$ cat src/rtl/mem_stage.sv
// Memory-access stage: issues one load or store on the data-memory bus with a
// ready/wait handshake and bounded wait, then hands the instruction and MDR to write-back.
module mem_stage #(
    parameter int          DATA_W   = 8,
    parameter int          ADDR_W   = 8,
    parameter logic [3:0]  OP_LOAD  = 4'b1001,
    parameter logic [3:0]  OP_STORE = 4'b1010,
    parameter int          TIMEOUT  = 15
) (
    input  logic              t2,
    input  logic              rst,
    input  logic              start,
    input  logic [15:0]       ir,
    input  logic [DATA_W-1:0] acc,
    output logic [ADDR_W-1:0] mem_addr,
    output logic [DATA_W-1:0] mem_wdata,
    output logic              mem_rd,
    output logic              mem_wr,
    input  logic [DATA_W-1:0] mem_rdata,
    input  logic              mem_ready,
    output logic [15:0]       wb_ir,
    output logic [DATA_W-1:0] mdr,
    output logic              done,
    output logic              busy,
    output logic              err
);

    localparam int CNT_W = $clog2(TIMEOUT) + 1;
    localparam logic [CNT_W-1:0] CNT_LAST = CNT_W'(TIMEOUT - 1);

    typedef enum logic [1:0] {IDLE, READ, WRITE, DONE} state_t;

    state_t            state_q, state_d;
    logic [ADDR_W-1:0] mem_addr_q, mem_addr_d;
    logic [DATA_W-1:0] mem_wdata_q, mem_wdata_d;
    logic [15:0]       wb_ir_q, wb_ir_d;
    logic [DATA_W-1:0] mdr_q, mdr_d;
    logic              err_q, err_d;
    logic [CNT_W-1:0]  cnt_q, cnt_d;

    always_comb begin
        state_d     = state_q;
        mem_addr_d  = mem_addr_q;
        mem_wdata_d = mem_wdata_q;
        wb_ir_d     = wb_ir_q;
        mdr_d       = mdr_q;
        err_d       = err_q;
        cnt_d       = cnt_q;
        case (state_q)
            IDLE: begin
                if (start) begin
                    wb_ir_d     = ir;
                    mem_addr_d  = ir[ADDR_W-1:0];
                    mem_wdata_d = acc;
                    err_d       = 1'b0;
                    cnt_d       = '0;
                    if (ir[15:12] == OP_LOAD)
                        state_d = READ;
                    else if (ir[15:12] == OP_STORE)
                        state_d = WRITE;
                    else
                        state_d = DONE;
                end
            end
            // Loads and stores share the ready/timeout handling; only loads capture data.
            READ, WRITE: begin
                if (mem_ready) begin
                    if (state_q == READ)
                        mdr_d = mem_rdata;
                    state_d = DONE;
                end else if (cnt_q == CNT_LAST) begin
                    err_d   = 1'b1;
                    state_d = DONE;
                end else begin
                    cnt_d = cnt_q + CNT_W'(1);
                end
            end
            DONE:    state_d = IDLE;
            default: state_d = IDLE;
        endcase
    end

    always_ff @(posedge t2) begin
        if (rst) begin
            state_q     <= IDLE;
            mem_addr_q  <= '0;
            mem_wdata_q <= '0;
            wb_ir_q     <= '0;
            mdr_q       <= '0;
            err_q       <= 1'b0;
            cnt_q       <= '0;
        end else begin
            state_q     <= state_d;
            mem_addr_q  <= mem_addr_d;
            mem_wdata_q <= mem_wdata_d;
            wb_ir_q     <= wb_ir_d;
            mdr_q       <= mdr_d;
            err_q       <= err_d;
            cnt_q       <= cnt_d;
        end
    end

    // Handshake strobes are pure state decodes, so they drop on the reset edge.
    assign mem_rd    = (state_q == READ);
    assign mem_wr    = (state_q == WRITE);
    assign done      = (state_q == DONE);
    assign busy      = (state_q != IDLE);
    assign mem_addr  = mem_addr_q;
    assign mem_wdata = mem_wdata_q;
    assign wb_ir     = wb_ir_q;
    assign mdr       = mdr_q;
    assign err       = err_q;

endmodule

$ cat config.mk
export PLATFORM = ihp-sg13g2
export DESIGN_NAME = mem_stage
export DESIGN_NICKNAME = d
export VERILOG_FILES = /design/src/rtl/mem_stage.sv
export SDC_FILE = /design/constraint.sdc
export NUM_CORES = 1
export LEC_CHECK = 0
export ABC_AREA = 1
export BUFFER_PORTS_ARGS = -buffer_cell sg13g2_buf_2
export CORE_ASPECT_RATIO = 0.8
export CORE_MARGIN = 35
export CORE_UTILIZATION = 45
export CTS_CLUSTER_SIZE = 4
export DETAILED_ROUTE_END_ITERATION = 7
export GPL_TIMING_DRIVEN = 0
export HOLD_SLACK_MARGIN = 0.03
export PLACE_DENSITY = 0.84
export REMOVE_ABC_BUFFERS = 1
export SYNTH_ARGS = -nofsm -noshare
export SYNTH_HDL_FRONTEND = slang
export SYNTH_SLANG_ARGS = --single-unit
export TNS_END_PERCENT = 5
$ cat constraint.sdc
create_clock -name t2 -period 0.9 [get_ports t2]
set_input_delay 0.18 -clock t2 [delete_from_list [all_inputs] [get_ports t2]]
set_output_delay 0.18 -clock t2 [all_outputs]
set_load 0.02 [all_outputs]
==> results of run 1 <==
[power by group]
group | internal (uW) | switching [uW] | total, uW
logic | 620 | 715 | 1340
clock network | 366 | 365 | 731
registers | 2730 | 103 | 2830
total | 3720 | 1180 | 4900
[area by class of cell]
cell class,instances,area [sq um]
multi-input combinational,129,1180
clock buffer,9,131
sequential,40,1970
tie,40,290
timing repair buffer,110,1220
inverter,46,258
fill,389,2430
[sequential cells by signal (all words and copies together) (netlist names)]
register,cells
cnt_q,5
err,1
mdr,8
mem_addr,7
mem_wdata,8
state_q,2
wb_ir,9
[Yosys cell counts, types with 2 or more instances]
library cell   n  share of area
nor2_1        12          0.025
nor2b_1        5          0.013
buf_8          3          0.020
buf_1         11          0.022
xnor2_1        2         0.0082
nand2_1       23          0.047
inv_1         45          0.069
buf_2          4          0.010
dfrbpq_1      40           0.55
nor3_1         3         0.0077
xor2_1         2         0.0082
a21oi_1       37          0.095
nor2_2         3         0.0092
o21ai_1       33          0.084
nand3_1        5          0.013
nand2b_1       2         0.0051
[cell usage in the layout, fill, tap and decap left out, drive strengths merged]
cell type / Yosys / routed
a21oi: 37 / 37
dfrbpq: 40 / 40
inv: 46 / 46
o21ai: 33 / 33
tiehi: 1 / 40
nor2b: 5 / 5
buf: 18 / 119
xor2: 2 / 2
nor2: 15 / 15
nand2: 24 / 24
xnor2: 2 / 2
nand3: 5 / 5
nand2b: 2 / 2
nor3: 4 / 4
[stage by stage]
stage | hold slack, ns | cells | cell area (sq um) | power, uW
CTS | 0.0948 | 371 | 4960 | 4870
detailed placement | 0.283 | 350 | 4480 | 3870
global route | 0.0866 | 374 | 5040 | 5130
global placement | 0.274 | 335 | 4370 | 3790
finish | 0.108 | 374 | 5040 | 4900
floorplan | 0.233 | 255 | 3650 | 3400
[kinds of logic after synthesis]
logic type	Yosys count	synth area share
AND/OR/NAND/NOR	55	0.127
buffers and inverters	64	0.124
flip-flops	40	0.552
XOR/XNOR	4	0.0164
AO/OA/AOI/OAI	70	0.179
other	1	0.00204
[worst paths after layout]
kind	startpoint	endpoint	slack [ns]
worst max-delay path	state_q[1]	cnt_q[3]	-0.09
worst min-delay path	rst	cnt_q[1]	0.11
worst max register to register	state_q[1]	cnt_q[3]	-0.09
worst min register to register	err	err	0.29
[what timing repair did]
action	in CTS	in global routing
pin swaps	7	10
endpoints found under the setup margin	44	44
cloned	0	0
resized for setup	45	16
hold buffers	0	0
setup buffers	12	4
[routing by layer]
metal | track usage | up-vias
Metal2 | 0.116 | 787
Metal5 | 0 | -
Metal3 | 0.0793 | 26
Metal4 | 0 | 0
Metal1 | - | 1001
==> impl_metrics.ini, run 1 <==
[routing]
vias_per_cell = 4.85
wl_metal3_um = 3870
dr_wl_metal4_um = 131
firstDrtPassIters = 4
drc = 0
top_layer = Metal4
wire_per_inst_um = 24.5
vias = 1814
first_iter_violations = 92
antenna_left = 0
wl_metal2_um = 5140
wirelength_um = 9150

[sta]
fin_crit_sh = 1.10
fmax_ghz = 1.01
relSlewSlack = 0.925
layout_min_cycle_time_ns = 0.988
worst_clock_skew_ns = 0.00525
setup_viol = 32
drv_fanout = 0
slew_viol_final = 0
worst_pin_slew_ns = 0.187
setup_tns_ns = -1.28
final_hold_viol_count = 0
final.setup.worst_slack_ns = -0.0884
rsz0062_at_grt = true

[global_route]
grt_max_degree = 9
grt_overflow = 0
grt_pass1_wl_um = 13100
grt_usage = 0.0478
antenna_found_initial = 0
grt_pass1_vias = 1922

[power]
ir_worst_vdd_v = 0.0116
p_leak_uw = 0.182
p_per_area_mw_per_mm2 = 972

[die]
die_w_um = 169
fp-row-count = 20
tapCellCount = 0
die_y_um = 149
dieArea_sq_mm = 0.0253
io_pins = 81
start_util = 0.475
core_area_sq_mm = 0.00748

[setup_path]
setup.worst_path.end_class = flop
cpMostUsedCell = nor2_2
path_cells = nor2_2 -> inv_2 -> nor2_2 -> buf_8 -> buf_8 -> nor2_2 -> nor2_2 -> a21oi_2 -> nor2_2
crit_arrival_ns = 1.09
critPathMaxFanout = 4
crit_slowest_cell = dfrbpq_2
max_stage_delay_ns = 0.20
path_buf_inv = 3
crit_type = flop to flop
cp-start-kind = flop
required_ns = 1.01
critPathTopFamily = simple AND/OR/NAND/NOR gates
worst-r2r-cell-count = 9
path_depth = 9

[cts]
cts-root-buf = buf_4
clockBufferDepth = 2
insertion_delay_ns = 0.22
cts_made_buffers = 9
cts.sinks = 40
cts_tree = built
clk_pin_slew_ns = 0.04
h-tree-depth = 3

[placement]
port_buffers = 80
post-place-ws_ns = -0.459
place_hpwl_um = 7470
place_congestion = 0.535

[finish]
areaGrowthSynthToFinish_pct = 42.1
drive_gt1_frac = 0.353
final_core_util = 0.675
nNetsFinal = 412
antenna_cells = 0

[run_status]
outcome = complete, but fails checks
violations = setup timing

[logic_synthesis]
synth_flop_cell = dfrbpq_1
synth_area_sq_mm = 0.00355
avgSynthCellArea_sq_um = 15.2
ys_ff_latch = 40
synth_warnings = 1
syn_inst = 234
ys_types = 20
ys_seq_area_frac = 0.552

[min_path]
hp-class = input port to flop
min_path_cells = 2

[run]
cap_violations = 0
No activity file was read; power rests on OpenSTA's default activity.
==> run 2: changes to the inputs <==
- SETUP_SLACK_MARGIN: unset -> 0.3
- TNS_END_PERCENT: 5 -> unset
==> run 2 against run 1 <==
Compared with the run above: the run still ends with setup timing unresolved; fmax is 1.3% lower; clock skew hardly changed; via count is 10% higher; clock power is 1% higher; wire length is 16% higher; setup slack worse by 0.013 ns; critical path type unchanged.
==> impl_metrics.ini, run 2 (same netlist as run 1, synthesis figures left out) <==
[sta]
worst_pin_slew_ns = 0.216
drv_fanout = 0
fmax_ghz = 0.998
fin_crit_sh = 1.11
final.setup.worst_slack_ns = -0.102
layout_min_cycle_time_ns = 1.00
rsz0062_at_grt = true
slew_viol_final = 0
relSlewSlack = 0.914
setup_viol = 35
final_hold_viol_count = 0
worst_clock_skew_ns = 0.00490

[min_path]
min-delay-start = mem_rdata[1]
hp-class = input port to flop
hold_end = mdr[1]
min_path_cells = 3

[cts]
clockBufferDepth = 2
cts-root-buf = buf_4
h-tree-depth = 3
cts_made_buffers = 9
cts_tree = built
insertion_delay_ns = 0.23
cts.sinks = 40
clk_pin_slew_ns = 0.04

[die]
core_area_sq_mm = 0.00748
dieArea_sq_mm = 0.0253
die_w_um = 169
start_util = 0.475
io_pins = 81
die_y_um = 149
fp-row-count = 20
tapCellCount = 0

[routing]
drc = 0
firstDrtPassIters = 4
first_iter_violations = 113
wire_per_inst_um = 26.2
wirelength_um = 10600
vias_per_cell = 4.97
vias = 2001
antenna_left = 0

[setup_path]
crit_type = flop to flop
required_ns = 1.01
r2r-start = state_q[0]
crit_arrival_ns = 1.11
r2r_slack_ns = -0.10
setup.worst_path.end_class = flop
worst-r2r-cell-count = 10
critPathMaxFanout = 4
reg2reg_to = cnt_q[0]
cp-start-kind = flop

[finish]
layout_common_cells = buf_8, buf_2, inv_1, tiehi, dfrbpq_2
multi_input_area_sq_mm = 0.00120
nNetsFinal = 441
largest_reg_flops = 9
final-seq-area_sq_mm = 0.00202
drive_gt1_frac = 0.419
final_area_sq_mm = 0.00605
final_core_util = 0.809
antenna_cells = 0
areaGrowthSynthToFinish_pct = 70.3
layout_commonest_cell = buf_8
nFillCells = 283

[placement]
place_congestion = 0.535
port_buffers = 80
place_hpwl_um = 7470
place_area_sq_mm = 0.00448

[global_route]
grt_pass1_vias = 2078
grt_overflow = 0
grt_max_degree = 9
grt_usage = 0.0537
grt_pass1_wl_um = 14700
antenna_found_initial = 0

[run_status]
violations = setup timing
outcome = complete, but fails checks

[power]
ir_worst_vdd_v = 0.00720
p_leak_uw = 0.158
p_per_area_mw_per_mm2 = 918

[run]
cap_violations = 0
run 2: cell count changes in the layout (fill, tap and decap cells not counted), sizes merged:
cell,before,now
buf,119,148
run 2: worst max-delay path by stage:
stage / start / to / slack, ns / cells after the start
6_report: state_q[0] / cnt_q[0] / -0.10 / 10
5_1_grt: state_q[0] / state_q[0] / -0.17 / 10
4_1_cts: state_q[0] / cnt_q[4] / -0.08 / 9
3_5_place_dp: state_q[1] / mem_addr[3] / -0.46 / 8
3_3_place_gp: state_q[1] / cnt_q[2] / -0.77 / 8
2_1_floorplan: state_q[1] / cnt_q[4] / -0.54 / 8
run 2: layout make-up:
type                    instances  share of cell area
clock buffers                   9              0.0216
flip-flops and latches         40               0.335
repair buffers                139               0.353
tie cells                      40              0.0480
multi-input cells             129               0.199
inverters                      46              0.0441
run 2: critical path: stages (launching register included):
cell	delay, ns
dfrbpq_2	0.20
nor2_2	0.08
inv_2	0.04
nor2_2	0.10
buf_8	0.12
buf_16	0.07
inv_8	0.02
nand2_2	0.04
nand2_2	0.09
nor2_2	0.08
nor3_2	0.04
run 2: repair_timing:
action | 4_1_cts | 5_1_grt
pin swaps | 9 | 6
hold buffers | 0 | 0
setup buffers | 34 | 10
setup endpoints to repair | 85 | 85
resized for setup | 125 | 16
gates cloned | 0 | 0
run 2: metal layers:
layer,share of wire,global-route usage,routed length [um]
Metal2,0.59,0.138,6260
Metal3,0.38,0.0830,4050
Metal4,0.022,0,230
Metal5,0.0035,0,37
run 2: per-stage QoR:
step	worst slack [ns]	instances	setup TNS, ns	hold WS [ns]	power [uW]
2_1_floorplan	-0.542	255	-11.75	0.233	3400
3_3_place_gp	-0.766	335	-19.87	0.274	3790
3_5_place_dp	-0.459	350	-10.43	0.283	3870
4_1_cts	-0.0768	393	-1.04	0.0948	5420
5_1_grt	-0.167	403	-3.46	0.0933	5780
6_report	-0.102	403	-1.50	0.115	5550
run 2: report_power, final:
group	total, uW	switching (uW)	internal (uW)
sequential	2930	158	2780
clock	738	372	366
combinational	1880	795	1080
total	5550	1320	4220
==> run 3: changes to the inputs <==
- CORE_UTILIZATION: 45 -> 39
- PLACE_DENSITY: 0.84 -> 0.75
==> run 3 against run 2 <==
Compared with the run above: the flow still finishes with violations (setup timing); hold slack got worse by 0.0028 ns; flip-flop and latch count did not move; wire length fell by 0.47%; global-route usage fell by 0.38 points; total power rose by 4.7%; clock skew fell by 0.0029 ns; highest routed layer is now Metal4.
==> impl_metrics.ini, run 3 (same netlist as run 1, synthesis figures left out) <==
[die]
start_util = 0.420
die_w_um = 177
fp-row-count = 21
dieArea_sq_mm = 0.0274
tapCellCount = 0
die_y_um = 155
io_pins = 81
core_area_sq_mm = 0.00846

[cts]
cts_made_buffers = 9
clockBufferDepth = 2
h-tree-depth = 3
cts.sinks = 40
insertion_delay_ns = 0.23
clk_pin_slew_ns = 0.04
cts_hold_buf = 0
cts-root-buf = buf_4
cts_tree = built

[routing]
vias = 1997
vias_per_cell = 4.77
antenna_left = 0
dr_wl_metal4_um = 70
drc = 0
wire_per_inst_um = 25.1
wl_metal3_um = 4410
first_iter_violations = 130
firstDrtPassIters = 4
wirelength_um = 10500
wl_metal2_um = 6050

[run_status]
violations = setup timing
outcome = complete, but fails checks

[finish]
largest_reg_flops = 9
fin_cells = 419
layout_common_cells = buf_8, buf_2, buf_1, inv_1, tiehi
areaGrowthSynthToFinish_pct = 79.4
antenna_cells = 0
layout_commonest_cell = buf_8
final_core_util = 0.753
nFillCells = 333
final-seq-area_sq_mm = 0.00202
nNetsFinal = 457
drive_gt1_frac = 0.432
multi_input_area_sq_mm = 0.00121

[sta]
rsz0062_at_grt = true
setup_viol = 39
worst_clock_skew_ns = 0.00198
final.setup.worst_slack_ns = -0.159
relSlewSlack = 0.914
slew_viol_final = 0
fin_crit_sh = 1.18
final_hold_viol_count = 0
worst_pin_slew_ns = 0.215
fmax_ghz = 0.944
layout_min_cycle_time_ns = 1.06
drv_fanout = 0

[placement]
post-place-ws_ns = -0.480
place_congestion = 0.528
port_buffers = 80
dp_cells = 350
place_hpwl_um = 7180

[power]
power_uw = 5810
switchingPower_uw = 1390
intPower_uw = 4420
ir_worst_vdd_v = 0.00764
power_frac_seq = 0.504
power_frac_comb = 0.366
switching_share = 0.239
p_leak_uw = 0.211
p_per_area_mw_per_mm2 = 912
clockPowerShare = 0.130

[global_route]
grt_overflow = 0
grt_pass1_wl_um = 14900
grt_pass1_vias = 2113
grt_max_degree = 9
antenna_found_initial = 0
grt_usage = 0.0500

[setup_path]
required_ns = 1.01
crit_arrival_ns = 1.17
reg2reg_to = state_q[0]
critPathTopFamily = simple AND/OR/NAND/NOR gates
max_stage_delay_ns = 0.21
crit_type = flop to flop
setup.worst_path.end_class = flop
worst-r2r-cell-count = 7
path_depth = 7
r2r_slack_ns = -0.16
critPathMaxFanout = 4
r2r-start = state_q[0]
crit_slowest_cell = dfrbpq_2
cp-start-kind = flop
path_buf_inv = 2
path_cells = buf_1 -> xor2_1 -> nand3_1 -> buf_1 -> nand3_1 -> nand2_1 -> nor2b_1

[min_path]
min_path_cells = 3
hp-class = input port to flop
min-delay-start = ir[4]
hold_end = mem_addr[4]

[run]
cap_violations = 0
## run 3: cell types whose count changed in the layout (fill, tap and decap cells not counted), sizes merged
cell,previous run,this run
buf,148,164
## run 3: how the worst max path moves through the flow
| stage | endpoint | from | slack (ns) |
|---|---|---|---|
| floorplan | cnt_q[4] | state_q[1] | -0.54 |
| CTS | cnt_q[4] | state_q[0] | -0.10 |
| global placement | cnt_q[2] | state_q[1] | -0.79 |
| global route | state_q[0] | state_q[0] | -0.22 |
| detailed placement | wb_ir[11] | state_q[1] | -0.48 |
| finish | state_q[0] | state_q[0] | -0.16 |
## run 3: per-layer routing
layer	GRT usage	part of all wire	vias to the layer above
Metal4	0	0.0066	0
Metal5	0	0	-
Metal3	0.0821	0.42	17
Metal1	-	-	1099
Metal2	0.122	0.57	881
## run 3: layout make-up
class,count,share of cell area
flip-flops and latches,40,0.318
inverters,46,0.0422
tie cells,40,0.0456
repair buffers,155,0.384
clock buffers,9,0.0205
multi-input cells,129,0.190
## run 3: worst register-to-register path: stages (launching register included)
cell	delay (ns)
dfrbpq_2	0.21
buf_1	0.10
xor2_1	0.15
nand3_1	0.20
buf_1	0.12
nand3_1	0.04
nand2_1	0.06
nor2b_1	0.06
## run 3: power by group through the flow
stage	clock, uW	combinational, uW	sequential (uW)
after floorplan	0	408	2990
after global placement	0	946	2850
after detailed placement	0	1000	2860
after CTS	775	1870	2920
after global routing	847	2250	2940
final	756	2130	2930
## run 3: timing repair
item                                    in CTS  in global routing
pin swaps                                    8                 11
endpoints found under the setup margin      85                 85
gates resized for setup                    130                 30
setup buffers                               48                 12
## run 3: stage by stage
step	hold WS [ns]	setup TNS [ns]	instance area [sq um]
2_1_floorplan	0.233	-11.75	3650
5_1_grt	0.0862	-4.69	6370
6_report	0.112	-2.14	6370
4_1_cts	0.0945	-1.76	6050
3_3_place_gp	0.274	-20.58	4370
3_5_place_dp	0.277	-9.91	4480
